### config.mk
export PLATFORM = asap7
export DESIGN_NAME = tia_no_audio
export DESIGN_NICKNAME = d
export VERILOG_FILES = /design/src/rtl/tia_pkg.sv /design/src/rtl/tia_player.sv /design/src/rtl/tia_no_audio.sv
export SDC_FILE = /design/constraint.sdc
export NUM_CORES = 1
export LEC_CHECK = 0
export ABC_AREA = 1
export BUFFER_PORTS_ARGS = -buffer_cell BUFx2_ASAP7_75t_R
export CAP_MARGIN = 0
export CORE_ASPECT_RATIO = 2
export CORE_MARGIN = 1
export CORE_UTILIZATION = 53
export CORNER = TC
export CTS_BUF_LIST = BUFx4_ASAP7_75t_R
export CTS_CLUSTER_DIAMETER = 20
export DETAILED_ROUTE_END_ITERATION = 7
export PLACE_DENSITY = 0.72
export SETUP_SLACK_MARGIN = 40.0
export SLEW_MARGIN = 0
export SYNTH_ARGS = -nofsm -noshare
export SYNTH_HDL_FRONTEND = slang
export SYNTH_HIERARCHICAL = 1
export SYNTH_MINIMUM_KEEP_SIZE = 0
export SYNTH_SLANG_ARGS = --single-unit
### constraint.sdc
# times in ps, capacitances in fF
create_clock -name osc -period 903 [get_ports osc]
set_input_delay 45.15 -clock osc [delete_from_list [all_inputs] [get_ports osc]]
set_output_delay 45.15 -clock osc [all_outputs]
set_load 5 [all_outputs]
### src/rtl/tia_pkg.sv
// Shared constants, register map and colour-priority helpers for the
// video-only TIA model.
package tia_pkg;

    // Line timing defaults (colour clocks).
    localparam logic [7:0] LINE_CLKS_DEF   = 8'd228;
    localparam logic [7:0] HBLANK_CLKS_DEF = 8'd68;
    localparam logic [7:0] HSYNC_START_DEF = 8'd16;
    localparam logic [7:0] HSYNC_END_DEF   = 8'd31;

    // Visible line geometry.
    localparam logic [7:0] VIS_CLKS  = 8'd160;
    localparam logic [7:0] HALF_CLKS = 8'd80;
    localparam int         PF_BITS   = 20;

    // Register addresses.
    localparam logic [5:0] A_VSYNC  = 6'h00;
    localparam logic [5:0] A_VBLANK = 6'h01;
    localparam logic [5:0] A_WSYNC  = 6'h02;
    localparam logic [5:0] A_RSYNC  = 6'h03;
    localparam logic [5:0] A_COLUP0 = 6'h06;
    localparam logic [5:0] A_COLUP1 = 6'h07;
    localparam logic [5:0] A_COLUPF = 6'h08;
    localparam logic [5:0] A_COLUBK = 6'h09;
    localparam logic [5:0] A_CTRLPF = 6'h0A;
    localparam logic [5:0] A_REFP0  = 6'h0B;
    localparam logic [5:0] A_REFP1  = 6'h0C;
    localparam logic [5:0] A_PF0    = 6'h0D;
    localparam logic [5:0] A_PF1    = 6'h0E;
    localparam logic [5:0] A_PF2    = 6'h0F;
    localparam logic [5:0] A_RESP0  = 6'h10;
    localparam logic [5:0] A_RESP1  = 6'h11;
    localparam logic [5:0] A_GRP0   = 6'h1B;
    localparam logic [5:0] A_GRP1   = 6'h1C;

    // Which colour register drives the current pixel.
    typedef enum logic [1:0] {
        SRC_BK = 2'd0,
        SRC_PF = 2'd1,
        SRC_P0 = 2'd2,
        SRC_P1 = 2'd3
    } col_src_e;

    // Normal order is P0 > P1 > PF > BK; pf_pri lifts PF above both players.
    function automatic col_src_e pick_src(input logic pf_pri, input logic pf,
                                          input logic p0, input logic p1);
        col_src_e s;
        s = SRC_BK;
        if (pf_pri) begin
            if (pf)      s = SRC_PF;
            else if (p0) s = SRC_P0;
            else if (p1) s = SRC_P1;
        end else begin
            if (p0)      s = SRC_P0;
            else if (p1) s = SRC_P1;
            else if (pf) s = SRC_PF;
        end
        return s;
    endfunction

    // PF1 is shifted out MSB first, so it is stored reversed in the PF vector.
    function automatic logic [7:0] bitrev8(input logic [7:0] v);
        logic [7:0] r;
        r = '0;
        for (int k = 0; k < 8; k++) r[k] = v[7-k];
        return r;
    endfunction

    // Playfield bit for a 0..19 index; anything out of range reads as empty.
    function automatic logic pf_lookup(input logic [PF_BITS-1:0] bits,
                                       input logic [7:0] idx);
        logic r;
        r = 1'b0;
        for (int k = 0; k < PF_BITS; k++) begin
            if (idx == 8'(k)) r = bits[k];
        end
        return r;
    endfunction

endpackage

### src/rtl/tia_player.sv
// One single-copy 8-pixel player: position, graphics and reflect registers,
// plus the pixel decode for the current beam position.
module tia_player
    import tia_pkg::*;
#(
    parameter logic [5:0] RES_ADDR = A_RESP0,
    parameter logic [5:0] GRP_ADDR = A_GRP0,
    parameter logic [5:0] REF_ADDR = A_REFP0,
    parameter logic [7:0] HBLANK   = HBLANK_CLKS_DEF
) (
    input  logic       osc,
    input  logic       reset,
    input  logic       we_i,
    input  logic [5:0] a_i,
    input  logic [7:0] d_i,
    input  logic [7:0] hcount_i,
    output logic       pix_o
);

    logic [7:0] pos_q, pos_d;
    logic [7:0] grp_q, grp_d;
    logic       ref_q, ref_d;
    logic [7:0] x;
    logic [8:0] off;

    // Beam x; wraps to a large value during hblank, where output is blanked.
    assign x = hcount_i - HBLANK;

    // Register writes and the RES strobe (position snaps to 0 in hblank).
    always_comb begin
        pos_d = pos_q;
        grp_d = grp_q;
        ref_d = ref_q;
        if (we_i) begin
            if (a_i == RES_ADDR) pos_d = (hcount_i >= HBLANK) ? x : 8'd0;
            if (a_i == GRP_ADDR) grp_d = d_i;
            if (a_i == REF_ADDR) ref_d = d_i[3];
        end
    end

    // Player state registers.
    always_ff @(posedge osc or posedge reset) begin
        if (reset) begin
            pos_q <= '0;
            grp_q <= '0;
            ref_q <= 1'b0;
        end else begin
            pos_q <= pos_d;
            grp_q <= grp_d;
            ref_q <= ref_d;
        end
    end

    // Offset from the player start modulo the visible width, so a player
    // placed near the right edge wraps onto the left edge.
    always_comb begin
        if (x >= pos_q) off = {1'b0, x} - {1'b0, pos_q};
        else            off = {1'b0, x} + {1'b0, VIS_CLKS} - {1'b0, pos_q};
        pix_o = 1'b0;
        if (off < 9'd8) pix_o = ref_q ? grp_q[off[2:0]] : grp_q[3'd7 - off[2:0]];
    end

endmodule

### src/rtl/tia_no_audio.sv
// Video-only TIA: colour-clock line timing, CPU clock divider, WSYNC halt,
// background/playfield/two players and registered blank/sync/luma/chroma.
module tia_no_audio
    import tia_pkg::*;
#(
    parameter logic [7:0] LINE_CLKS   = LINE_CLKS_DEF,
    parameter logic [7:0] HBLANK_CLKS = HBLANK_CLKS_DEF,
    parameter logic [7:0] HSYNC_START = HSYNC_START_DEF,
    parameter logic [7:0] HSYNC_END   = HSYNC_END_DEF
) (
    input  logic       osc,
    input  logic       reset,
    input  logic [7:0] d,
    input  logic [5:0] a,
    input  logic       phi2,
    output logic       blk_bar,
    output logic [2:0] l,
    output logic [3:0] c,
    output logic       syn,
    output logic       rdy,
    output logic       phi_theta
);

    logic [1:0] div_q, div_d;
    logic       phi_q, phi_d;
    logic [7:0] hcount_q, hcount_d;
    logic       rdy_q, rdy_d;
    logic       we;

    logic       vsync_q, vsync_d, vblank_q, vblank_d;
    logic [7:1] colup0_q, colup0_d, colup1_q, colup1_d;
    logic [7:1] colupf_q, colupf_d, colubk_q, colubk_d;
    logic [2:0] ctrlpf_q, ctrlpf_d;
    logic [3:0] pf0_q, pf0_d;
    logic [7:0] pf1_q, pf1_d, pf2_q, pf2_d;

    logic       blk_q, blk_d, syn_q, syn_d;
    logic [2:0] l_q, l_d;
    logic [3:0] c_q, c_d;

    logic [7:0]         x, half_x, pf_idx;
    logic               left, pf_on, p0_on, p1_on, blank;
    logic [PF_BITS-1:0] pf_bits;
    logic [7:1]         pf_col, col;
    col_src_e           src;

    // A write lands on the last colour clock of a CPU cycle.
    assign we = (div_q == 2'd2) && phi2;

    // CPU clock: div cycles 0,1,2 and phi_theta is high the clock after div==0.
    always_comb begin
        div_d = (div_q == 2'd2) ? 2'd0 : div_q + 2'd1;
        phi_d = (div_q == 2'd0);
    end

    // Line counter with RSYNC restart; rdy drops on WSYNC and returns when the
    // counter comes back to 0. WSYNC wins so a strobe on the wrap edge halts
    // the CPU through the whole next line.
    always_comb begin
        hcount_d = (hcount_q == LINE_CLKS - 8'd1) ? 8'd0 : hcount_q + 8'd1;
        if (we && a == A_RSYNC) hcount_d = 8'd0;
        rdy_d = rdy_q;
        if (we && a == A_WSYNC)  rdy_d = 1'b0;
        else if (hcount_d == 8'd0) rdy_d = 1'b1;
    end

    // Register file writes; colour bit 0 is never displayed so it is not kept.
    always_comb begin
        vsync_d  = vsync_q;
        vblank_d = vblank_q;
        colup0_d = colup0_q;
        colup1_d = colup1_q;
        colupf_d = colupf_q;
        colubk_d = colubk_q;
        ctrlpf_d = ctrlpf_q;
        pf0_d    = pf0_q;
        pf1_d    = pf1_q;
        pf2_d    = pf2_q;
        if (we) begin
            case (a)
                A_VSYNC:  vsync_d  = d[1];
                A_VBLANK: vblank_d = d[1];
                A_COLUP0: colup0_d = d[7:1];
                A_COLUP1: colup1_d = d[7:1];
                A_COLUPF: colupf_d = d[7:1];
                A_COLUBK: colubk_d = d[7:1];
                A_CTRLPF: ctrlpf_d = d[2:0];
                A_PF0:    pf0_d    = d[7:4];
                A_PF1:    pf1_d    = d;
                A_PF2:    pf2_d    = d;
                default:  ;
            endcase
        end
    end

    // Timing and register state.
    always_ff @(posedge osc or posedge reset) begin
        if (reset) begin
            div_q    <= '0;
            phi_q    <= 1'b0;
            hcount_q <= '0;
            rdy_q    <= 1'b1;
            vsync_q  <= 1'b0;
            vblank_q <= 1'b0;
            colup0_q <= '0;
            colup1_q <= '0;
            colupf_q <= '0;
            colubk_q <= '0;
            ctrlpf_q <= '0;
            pf0_q    <= '0;
            pf1_q    <= '0;
            pf2_q    <= '0;
        end else begin
            div_q    <= div_d;
            phi_q    <= phi_d;
            hcount_q <= hcount_d;
            rdy_q    <= rdy_d;
            vsync_q  <= vsync_d;
            vblank_q <= vblank_d;
            colup0_q <= colup0_d;
            colup1_q <= colup1_d;
            colupf_q <= colupf_d;
            colubk_q <= colubk_d;
            ctrlpf_q <= ctrlpf_d;
            pf0_q    <= pf0_d;
            pf1_q    <= pf1_d;
            pf2_q    <= pf2_d;
        end
    end

    tia_player #(
        .RES_ADDR (A_RESP0),
        .GRP_ADDR (A_GRP0),
        .REF_ADDR (A_REFP0),
        .HBLANK   (HBLANK_CLKS)
    ) u_p0 (
        .osc      (osc),
        .reset    (reset),
        .we_i     (we),
        .a_i      (a),
        .d_i      (d),
        .hcount_i (hcount_q),
        .pix_o    (p0_on)
    );

    tia_player #(
        .RES_ADDR (A_RESP1),
        .GRP_ADDR (A_GRP1),
        .REF_ADDR (A_REFP1),
        .HBLANK   (HBLANK_CLKS)
    ) u_p1 (
        .osc      (osc),
        .reset    (reset),
        .we_i     (we),
        .a_i      (a),
        .d_i      (d),
        .hcount_i (hcount_q),
        .pix_o    (p1_on)
    );

    // PF vector in scan order: PF0[4..7], PF1[7..0], PF2[0..7].
    assign pf_bits = {pf2_q, bitrev8(pf1_q), pf0_q};

    // Playfield index: left half direct, right half repeated or mirrored.
    always_comb begin
        x      = hcount_q - HBLANK_CLKS;
        left   = (x < HALF_CLKS);
        half_x = left ? x : x - HALF_CLKS;
        pf_idx = half_x >> 2;
        if (!left && ctrlpf_q[0]) pf_idx = 8'd19 - pf_idx;
        pf_on  = pf_lookup(pf_bits, pf_idx);
    end

    // Colour selection; score mode paints the playfield in player colours.
    always_comb begin
        pf_col = colupf_q;
        if (ctrlpf_q[1]) pf_col = left ? colup0_q : colup1_q;
        src = pick_src(ctrlpf_q[2], pf_on, p0_on, p1_on);
        case (src)
            SRC_PF:  col = pf_col;
            SRC_P0:  col = colup0_q;
            SRC_P1:  col = colup1_q;
            default: col = colubk_q;
        endcase
    end

    // Blank/sync and the blanked luma/chroma for the current hcount.
    always_comb begin
        blank = (hcount_q < HBLANK_CLKS) || vblank_q;
        blk_d = ~blank;
        syn_d = vsync_q || ((hcount_q >= HSYNC_START) && (hcount_q <= HSYNC_END));
        l_d   = blank ? 3'd0 : col[3:1];
        c_d   = blank ? 4'd0 : col[7:4];
    end

    // Video outputs trail hcount by one colour clock.
    always_ff @(posedge osc or posedge reset) begin
        if (reset) begin
            blk_q <= 1'b0;
            syn_q <= 1'b0;
            l_q   <= '0;
            c_q   <= '0;
        end else begin
            blk_q <= blk_d;
            syn_q <= syn_d;
            l_q   <= l_d;
            c_q   <= c_d;
        end
    end

    assign blk_bar   = blk_q;
    assign syn       = syn_q;
    assign l         = l_q;
    assign c         = c_q;
    assign rdy       = rdy_q;
    assign phi_theta = phi_q;

endmodule

# Yosys cells after proc, flatten, opt, wreduce, memory -nomap -nowiden
# Index checks and enable logic that the tools add are counted.
[totals] register_bits=108 input_bits=17 output_inout_bits=11 wordCells=174
[classes] add_sub_neg=12 magnitude_cmp=13 n_eq_ne=41 muxes=54 n_bitwise=1 n_reduce_logical=29
[op_table] operator="$eq 8x4->1 const B" n=8
[op_table] operator="$eq 6x4->1 const B" n=8
[op_table] operator="$mux 8" n=5
[op_table] operator="$eq 8x3->1 const B" n=4
[op_table] operator="$eq 8x5->1 const B" n=4
[op_table] operator="$reduce_and 2->1" n=16
[op_table] operator="$mux 1" n=31
[op_table] operator="$eq 6x5->1 const B" n=4
[op_table] operator="$pmux 7 s3" n=1
[op_table] operator="$lt 9x4->1 const B" n=2
[op_table] operator="$mux 9" n=2
[op_table] operator="$sub 8x8->9" n=2
[op_table] operator="$sub 9x8->9" n=2
[op_table] operator="$eq 8x2->1 const B" n=2
[op_table] operator="$ge 8x8->1" n=2
[op_table] operator="$logic_not 8->1" n=2
[op_table] operator="$lt 3x4->1 const B" n=4
[op_table] operator="$lt 8x7->1 const B" n=2
[op_table] operator="$sub 8x7->8 const B" n=2
[op_table] operator="$mux 2" n=7
[op_table] operator="$mux 7" n=2
[op_table] operator="$bmux 1 s3" n=4
[op_table] operator="$eq 6x2->1 const B" n=2
[op_table] operator="$eq 6x3->1 const B" n=2
[op_table] operator="other kinds (22)" n=30

# Depth between registers and ports, before layout
# Gate-level depths: netlist (run 1).
[logic_depth] ltp_word=33 mapped_depth=24 mapped_depth_nobuf=22

# Cells and area by module
# Netlist (run 1), hierarchy kept.
[modules_own_cells] mod="tia_no_audio" instances=1 cells_each=491 area_each_um2=65.391 seq_area_each_um2=27.673
[modules_own_cells] mod="tia_player at u_p0" instances=1 cells_each=217 area_each_um2=25.442 seq_area_each_um2=6.444
[modules_own_cells] mod="tia_player at u_p1" instances=1 cells_each=198 area_each_um2=23.547 seq_area_each_um2=6.444

# Worst setup path before layout (run 1)
# No wires, ideal clock.
[synth_path] path_type="reg2reg" startpoint="register hcount_q[3]" endpoint="register c_q[0], in the netlist c[0]" setup_time_ps=22.5 t_arrival_ps=636.3 required_ps=880.5 setup_slack_ps=244.2 stages_incl_launch_ff=23 path_buffers=2 period_less_slack_ps=658.8 path_cell_list="DFFASRHQNx1 BUFx6f INVx1 NOR2x2 XOR2x2 FAx1 INVx1 OAI21x1 NAND2x2 FAx1 INVx1 NAND2x1 NAND2x1 AOI21x1 OAI21x1 NAND2x2 NOR2x2 BUFx2 INVx1 NAND3x2 INVx2 AO21x1 AOI21x1"
[synth_via] elab_cells_between_ends=89 classes_between="add/sub (10); order compare (6); eq/ne (22); mux (47); reduce/logical (4)"
[synth_rtl] element="start, declared" line="tia_no_audio.sv:26" source="logic [7:0] hcount_q, hcount_d;"
[synth_rtl] element="start signal, assigned" line="tia_no_audio.sv:116" source="hcount_q <= hcount_d;"
[synth_rtl] element="$sub 8x7->8 *" line="tia_player.sv:27" source="assign x = hcount_i - HBLANK;"
[synth_rtl] element="branches (longest 1 deep; another with $add 8x8->9)"
[synth_rtl] element="$mux 9 *" line="tia_player.sv:57" source="if (x >= pos_q) off = {1'b0, x} - {1'b0, pos_q};"
[synth_rtl] element="$sub 3x3->3" line="tia_player.sv:60" source="if (off < 9'd8) pix_o = ref_q ? grp_q[off[2:0]] : grp_q[3'd7 - off[2:0]];"
[synth_rtl] element="$bmux 1 s3" line="tia_player.sv:60"
[synth_rtl] element="$mux 1 (not written as such)" line="tia_player.sv:60"
[synth_rtl] element="$mux 1" line="tia_player.sv:60"
[synth_rtl] element="$mux 1 *" line="tia_player.sv:60"
[synth_rtl] element="via p0_on" line="tia_no_audio.sv:42" source="logic left, pf_on, p0_on, p1_on, blank;"
[synth_rtl] element="$mux 2" line="tia_pkg.sv:51" source="else if (p0) s = SRC_P0;"
[synth_rtl] element="$mux 2" line="tia_pkg.sv:50" source="if (pf) s = SRC_PF;"
[synth_rtl] element="$mux 2 *" line="tia_pkg.sv:49" source="if (pf_pri) begin"
[synth_rtl] element="$eq 2x2->1 or $eq 2x1->1 (tied branches)" line="tia_no_audio.sv:179" source="case (src)"
[synth_rtl] element="$pmux 7 s3 *" line="tia_no_audio.sv:179"
[synth_rtl] element="$mux 4 *" line="tia_no_audio.sv:193" source="c_d = blank ? 4'd0 : col[7:4];"
[synth_rtl] element="via c_d[0]" line="tia_no_audio.sv:39" source="logic [3:0] c_q, c_d;"
[synth_rtl] element="end signal, assigned" line="tia_no_audio.sv:202" source="c_q <= '0;"
[synth_rtl] element="end signal, assigned" line="tia_no_audio.sv:207" source="c_q <= c_d;"
[synth_rtl] element="end, declared" line="tia_no_audio.sv:39"
# Mark *: on every way through the listed nets, which the timed path passes. The select of a mux whose other input is x is not followed.
# A chain may end at the register's enable or synchronous reset.

# Final worst setup path (run 1)
# Same ends and word-level chain as after synthesis.

==> results of run 1 <==
-- how the worst max path moves through the flow --
stage	start	to	slack, ps	depth (start not counted)
floorplan	hcount_q[3]	c[0]	244	22
detailed placement	hcount_q[3]	l[0]	165	20
global route	hcount_q[3]	c[3]	128	20
CTS	hcount_q[3]	l[0]	160	20
global placement	hcount_q[3]	l[2]	181	20
finish	hcount_q[3]	c[0]	158	20
-- cells in the final DEF, fill, tap and decap left out, types with 6 or more instances in the layout --
| cell | n |
|---|---|
| AND2x2 | 20 |
| AND3x1 | 62 |
| AO21x1 | 80 |
| AOI21x1 | 58 |
| BUFx2 | 27 |
| BUFx4 | 10 |
| DFFASRHQNx1 | 107 |
| FAx1 | 6 |
| INVx1 | 146 |
| NAND2x1 | 119 |
| NAND2x2 | 10 |
| NAND3x1 | 11 |
| NOR2x1 | 80 |
| NOR2x2 | 9 |
| NOR3x1 | 9 |
| OA21x2 | 39 |
| OAI21x1 | 59 |
| TIEHIx1 | 107 |
| XOR2x2 | 20 |
-- registers in the layout (all words and copies together) (netlist names), 2 cells and up --
register / count
pf2_q: 8
colup0_q: 7
pf1_q: 8
c: 4
pf0_q: 4
ctrlpf_q: 3
div_q: 2
u_p1/pos_q: 8
colubk_q: 7
u_p0/pos_q: 8
u_p0/grp_q: 8
colupf_q: 7
hcount_q: 8
u_p1/grp_q: 8
l: 3
colup1_q: 7
-- power by group through the flow --
stage,Sequential (mW),Combinational (mW),Clock (mW)
floorplan,0.140,0.512,0
global placement,0.148,0.548,0
detailed placement,0.149,0.554,0
CTS,0.145,0.554,0.0766
global route,0.146,0.579,0.0803
finish,0.145,0.553,0.0756
-- worst max-delay path, delay by kind of cell (launching register included) --
kind | cells | cell delay, ps
AND/OR/NAND/NOR | 6 | 175
buffers and inverters | 5 | 198
XOR/XNOR | 1 | 53
adder cells (fa/ha/maj) | 2 | 69
flip-flops | 1 | 105
AO/OA/AOI/OAI | 6 | 119
-- metal layers --
metal | global-route usage (%) | vias to the layer above | wire, microns | share of wire [%]
M1 | - | 3012 | - | -
M5 | 2.47 | 0 | 48 | 2.1
M3 | 26.5 | 277 | 1420 | 63
M6 | 0 | 0 | 0 | 0
M7 | 0 | - | 0 | 0
M2 | 17.8 | 4389 | 678 | 30
M4 | 2.04 | 35 | 120 | 5.3
-- metrics by stage --
stage | power (mW) | cells
after detailed placement | 0.703 | 1166
after global placement | 0.697 | 1166
final | 0.774 | 1182
after floorplan | 0.652 | 1010
after global routing | 0.806 | 1182
after CTS | 0.776 | 1182
-- kinds of logic after synthesis --
logic type                 count (synthesis)  share of synthesized area, %
and+or+nand+nor                          340                          29.1
AOI/OAI and AO/OA                        243                          22.4
buffers and inverters                    179                          7.94
DFF                                      107                          35.5
xor gates and xnor gates                  26                          3.68
adders and majority gates                  8                          1.30
other                                      3                         0.115
-- layout make-up --
cell class,count,area [sq um],area share [%]
Clock inverter,6,0.816,0.652
Clock buffer,10,1.02,0.815
Tie cell,107,4.68,3.74
Multi-Input combinational cell,617,64.6,51.6
Timing Repair Buffer,31,2.32,1.85
Sequential cell,107,40.6,32.4
Tap cell,152,4.43,3.54
Inverter,152,6.78,5.41
==> results.cfg, run 1 <==
[timing]
rsz0062_at_grt = no
post-route-period-util_pct = 82.6
worstMarginPinSlew_ps = 240
max_freq_mhz = 1340
worst_hold_slack_ps = 7.33
fin_crit_ps = 745
maxSlewViolCount = 0
clock_skew_ps = 6.37
setup_viol = 0
tns_ps = 0
setup_slack_ps = 158
hold_viol_final = 0
relSlewSlack_pct = 25.0

[placement]
placed_area_sq_um = 123
numPortBuffers = 27
place_hpwl_microns = 1820
dp_slack_ps = 165
routabilityCongestion = 0.549

[route]
wl_microns = 2270
first_iter_violations = 131
wl_per_cell_microns = 1.92
route.detailed.drc = 0
vias_per_cell = 6.53
vias = 7713
ant_nets = 0
first_pass_iters = 3

[floorplan]
core_area_sq_um = 212
initial_utilization_pct = 54.0
ios = 28
die_area_sq_um = 282
die_h_microns = 22.8
fp.dieW_microns = 12.4
rows = 76

[synthesis]
yosysMostFrequentCell = INVx1
ys.flop_type = DFFASRHQNx1
yosysTopAreaCell = DFFASRHQNx1
yosys.cell_types.count = 40
ys_seq_elements = 107
netlist_area_sq_um = 114
synth_top_area_share_pct = 35.5
ys_warn_count = 34
syn_inst = 906
async_flop_share_pct = 100
synth-seq-area-share_pct = 35.5
syn_area_per_cell_sq_um = 0.126
synth_commonest_cells = 147 x INVx1, 119 x NAND2x1, 107 x DFFASRHQNx1, 80 x AO21x1, 80 x NOR2x1
synth.area.top_cells = DFFASRHQNx1 35%, NAND2x1 9.1%, AO21x1 6.1%

[grt]
grt_max_degree = 74
grt_usage_pct = 10.3
grt_pass1_wl_microns = 3600
grt_pass1_vias = 7373
overflow = 0

[worst_setup_path]
required_ps = 957
criticalPathCategory = reg2reg
cp_slowest_stage_delay_ps = 105
worstPathArrival_ps = 799
reg2reg_depth = 20
rrSetupSlack_ps = 158
start_kind = flip-flop
reg2reg_from = hcount_q[3]
timing.critical_path.cells = INVx1, NOR2x2, XOR2x2, FAx1, INVx1, OAI21x1, NAND2x2, FAx1, INVx1, NAND2x1, AOI21x1, OAI21x1, AOI21x1, NAND2x2, NOR2x2, INVx1, NAND3x2, INVx2, AO21x1, AOI21x1
cp_slowest_cell = DFFASRHQNx1
cp-end-kind = flip-flop
path_max_fanout = 12
crit_path_frequent_cell = INVx1
reg2reg_to = c[0]

[clocking]
cts_tree = built
cts_sinks = 107
numCtsBuffers = 9
ctsRootBufferMaster = BUFx4
cts_resized = 0
post-cts-setup-buffers = 0
clock_path_buffers = 2
cts_htree_levels = 3
clk_latency_ps = 72
cts_hold_buf = 0
clkSlewWorstSetupHoldPaths_ps = 32

[flow_run]
maxCapViolCount = 0

[pwr]
power_switching_mw = 0.428
power.share.clock_pct = 9.8
switching_share_pct = 55.3
p_seq_share_pct = 18.7
ir_worst_vdd_mv = 2.58
power_density_mw_per_mm2 = 6180
power_frac_comb_pct = 71.5
internal_power_mw = 0.346
leakagePower_nw = 86.8

[final_layout]
drive_gt1_share_pct = 15.9
antenna_cells = 0
fill_cells = 1238
syn2layout_area_growth_pct = 9.47
nNetsFinal = 1048
postLayoutCellArea_sq_um = 125
fin_util_pct = 59.2

[outcome]
status = finished, final reports clean

[worst_hold_path]
hp-class = in2async
Note: power is estimated with default switching activity, not from simulation.
==> run 2: changes to the inputs <==
ABC_AREA = 0   (was 1)
PLACE_DENSITY = 0.75   (was 0.72)
clock period = 640 ps   (was 903 ps; I/O delays follow)
==> run 2 against run 1 <==
Effect of this change: clock power increased by 24%; cell count decreased by 2.9%; design area increased by 2.0%; clock skew decreased by 0.48 ps; total power increased by 46%; global-route usage increased by 0.15 points; worst setup slack got worse by 110 ps.
==> results.cfg, run 2 <==
[route]
first_pass_iters = 4
route.detailed.drc = 0
m3RoutedLength_microns = 1500
wl_per_cell_microns = 2.09
wl_m2_microns = 716
first_iter_violations = 191
wl_microns = 2400
ant_nets = 0
vias = 8055
wl_m4_microns = 140
vias_per_cell = 7.02

[floorplan]
ios = 28
die_h_microns = 22.8
die_area_sq_um = 284
core_area_sq_um = 213
initial_utilization_pct = 54.1
rows = 76
fp.dieW_microns = 12.4

[worst_setup_path]
crit_path_frequent_cell = AO21x1
cp_slowest_cell = DFFASRHQNx1
start_kind = flip-flop
cp-end-kind = flip-flop
rrSetupSlack_ps = 51
crit_buf_inv = 3
required_ps = 689
timing.critical_path.cells = INVx4, BUFx12f, OR3x2, AND2x2, FAx1, AO21x1, NAND2x1, FAx1, INVx1, AO21x1, AND5x1, AO21x1, AO21x1, OA211x2, OR2x6, OR4x2, OA21x2, AOI221x1
worstPathArrival_ps = 638
reg2reg_from = hcount_q[2]
criticalPathCategory = reg2reg
path_delay_family = simple AND/OR/NAND/NOR gates
reg2reg_to = l[1]
cp_slowest_stage_delay_ps = 80
path_max_fanout = 10
reg2reg_depth = 18

[pwr]
power_switching_mw = 0.520
power_mw = 1.13
p_seq_share_pct = 18.9
leakagePower_nw = 99.1
switching_share_pct = 45.9
internal_power_mw = 0.612
ir_worst_vdd_mv = 4.26
power.share.clock_pct = 8.3
power_density_mw_per_mm2 = 8870
power_frac_comb_pct = 72.8

[timing]
setup_viol = 0
relSlewSlack_pct = 36.3
clock_skew_ps = 5.89
maxSlewViolCount = 0
rsz0062_at_grt = no
hold_viol_final = 0
tns_ps = 0
worstMarginPinSlew_ps = 204
fin_crit_ps = 589
max_freq_mhz = 1700
post-route-period-util_pct = 92.0

[grt]
grt_pass1_wl_microns = 3740
grt_usage_pct = 10.4
overflow = 0
grt_max_degree = 43
grt_pass1_vias = 7387

[placement]
numPortBuffers = 27
placed_area_sq_um = 123
routabilityCongestion = 0.551
place_hpwl_microns = 1870

[clocking]
clock_path_buffers = 2
cts_tree = built
numCtsBuffers = 9
clkSlewWorstSetupHoldPaths_ps = 31
clk_latency_ps = 70
cts_htree_levels = 3
cts_sinks = 107
ctsRootBufferMaster = BUFx4

[worst_hold_path]
worstHoldEndpoint = u_p1/grp_q[1]
min_delay_path_depth = 2
hp-class = in2reg
min_from = d[1]

[synthesis]
ys_seq_elements = 107
synth-seq-area-share_pct = 35.2
netlist_area_sq_um = 115
synth-simple-area-share_pct = 23.8
synth_commonest_cells = 107 x DFFASRHQNx1, 99 x NAND2x1, 93 x OA21x2, 87 x INVx1, 52 x AND3x1
ys_warn_count = 34
async_flop_share_pct = 100
synth.area.top_cells = DFFASRHQNx1 35%, OA21x2 8.2%, NAND2x1 7.5%
syn_area_per_cell_sq_um = 0.135
ys.flop_type = DFFASRHQNx1
yosysTopAreaCell = DFFASRHQNx1
syn_inst = 851
yosys.cell_types.count = 49
synth_compound_area_share_pct = 27.0
synth_comb_area_leader = compound AO/OA/AOI/OAI gates
synth_adder_area_share_pct = 1.41
yosysMostFrequentCell = DFFASRHQNx1
synth_xor_area_share_pct = 5.08
synth_top_area_share_pct = 35.2

[final_layout]
nNetsFinal = 1015
fill_cells = 1160
drive_gt1_share_pct = 33.5
syn2layout_area_growth_pct = 10.9
antenna_cells = 0
ff_latch_area_sq_um = 40.6
multi_input_area_sq_um = 66.4
layout_common_cells = 107 x DFFASRHQNx1, 107 x TIEHIx1, 98 x NAND2x1, 93 x OA21x2, 81 x INVx1
postLayoutCellArea_sq_um = 128

[flow_run]
maxCapViolCount = 0

[outcome]
status = finished, final reports clean
run 2: changes by cell type after synthesis, moves of 41 or more:
cell and delta:
AOI21x1 -48, OR3x1 +41, OA21x2 +54, NOR2x1 -59, INVx1 -60, AO21x1 -46
run 2: logic make-up (layout without fill, tap and decap cells):
kind of cell             after synthesis  after routing
buffers and inverters                138            179
AO/OA/AOI/OAI                        260            260
AND/OR/NAND/NOR                      298            298
XOR/XNOR                              36             36
adder cells (fa/ha/maj)                9              9
flip-flops                           107            107
other                                  3            107
run 2: timing repair:
| item | 4_1_cts | 5_1_grt |
|---|---|---|
| pin swaps | 2 | 18 |
| setup buffers | 9 | 14 |
| cloned | 0 | 1 |
| hold buffers | 4 | 3 |
| hold endpoints to repair | 27 | 14 |
| endpoints found under the setup margin | 7 | 7 |
| resized for setup | 5 | 10 |
run 2: routing by layer:
layer	up-vias	GRT usage [%]	part of all wire, %
M1	3102	-	-
M2	4604	19.7	30
M3	319	25.9	62
M4	30	1.35	5.8
M5	0	2.65	1.9
M6	0	0	0
M7	-	0	0
run 2: worst max path at each step:
| stage | from | endpoint | slack, ps | cells after the start |
|---|---|---|---|---|
| floorplan | hcount_q[2] | c[0] | 20 | 19 |
| global placement | hcount_q[2] | c[0] | 36 | 18 |
| detailed placement | hcount_q[2] | l[1] | 32 | 18 |
| CTS | hcount_q[4] | l[1] | 41 | 18 |
| global route | hcount_q[2] | l[1] | 39 | 16 |
| finish | hcount_q[2] | l[1] | 51 | 18 |
run 2: metrics by stage:
step                      util (%)  instances  hold slack, ps  setup WS (ps)
after floorplan                  -        955            37.9           20.3
after global placement        57.9       1102            56.8           35.8
after detailed placement      57.9       1102            57.1           32.0
after CTS                     59.1       1130          0.0760           40.6
after global routing          60.0       1148           0.172           38.8
final                         60.0       1148            4.34           51.2
run 2: power groups by stage:
| stage | combinational (mW) | sequential, mW | clock [mW] |
|---|---|---|---|
| 2_1_floorplan | 0.738 | 0.215 | 0 |
| 3_3_place_gp | 0.768 | 0.219 | 0 |
| 3_5_place_dp | 0.772 | 0.219 | 0 |
| 4_1_cts | 0.786 | 0.214 | 0.0950 |
| 5_1_grt | 0.857 | 0.215 | 0.101 |
| 6_report | 0.824 | 0.214 | 0.0939 |
run 2: layout make-up:
| type | count | area share [%] |
|---|---|---|
| Clock inverter | 6 | 0.331 |
| Timing Repair inverter | 1 | 0.0457 |
| Clock buffer | 9 | 0.719 |
| Timing Repair Buffer | 72 | 4.75 |
| Tap cell | 152 | 3.47 |
| Tie cell | 107 | 3.67 |
| Sequential cell | 107 | 31.8 |
| Inverter | 91 | 3.28 |
| Multi-Input combinational cell | 603 | 52.0 |
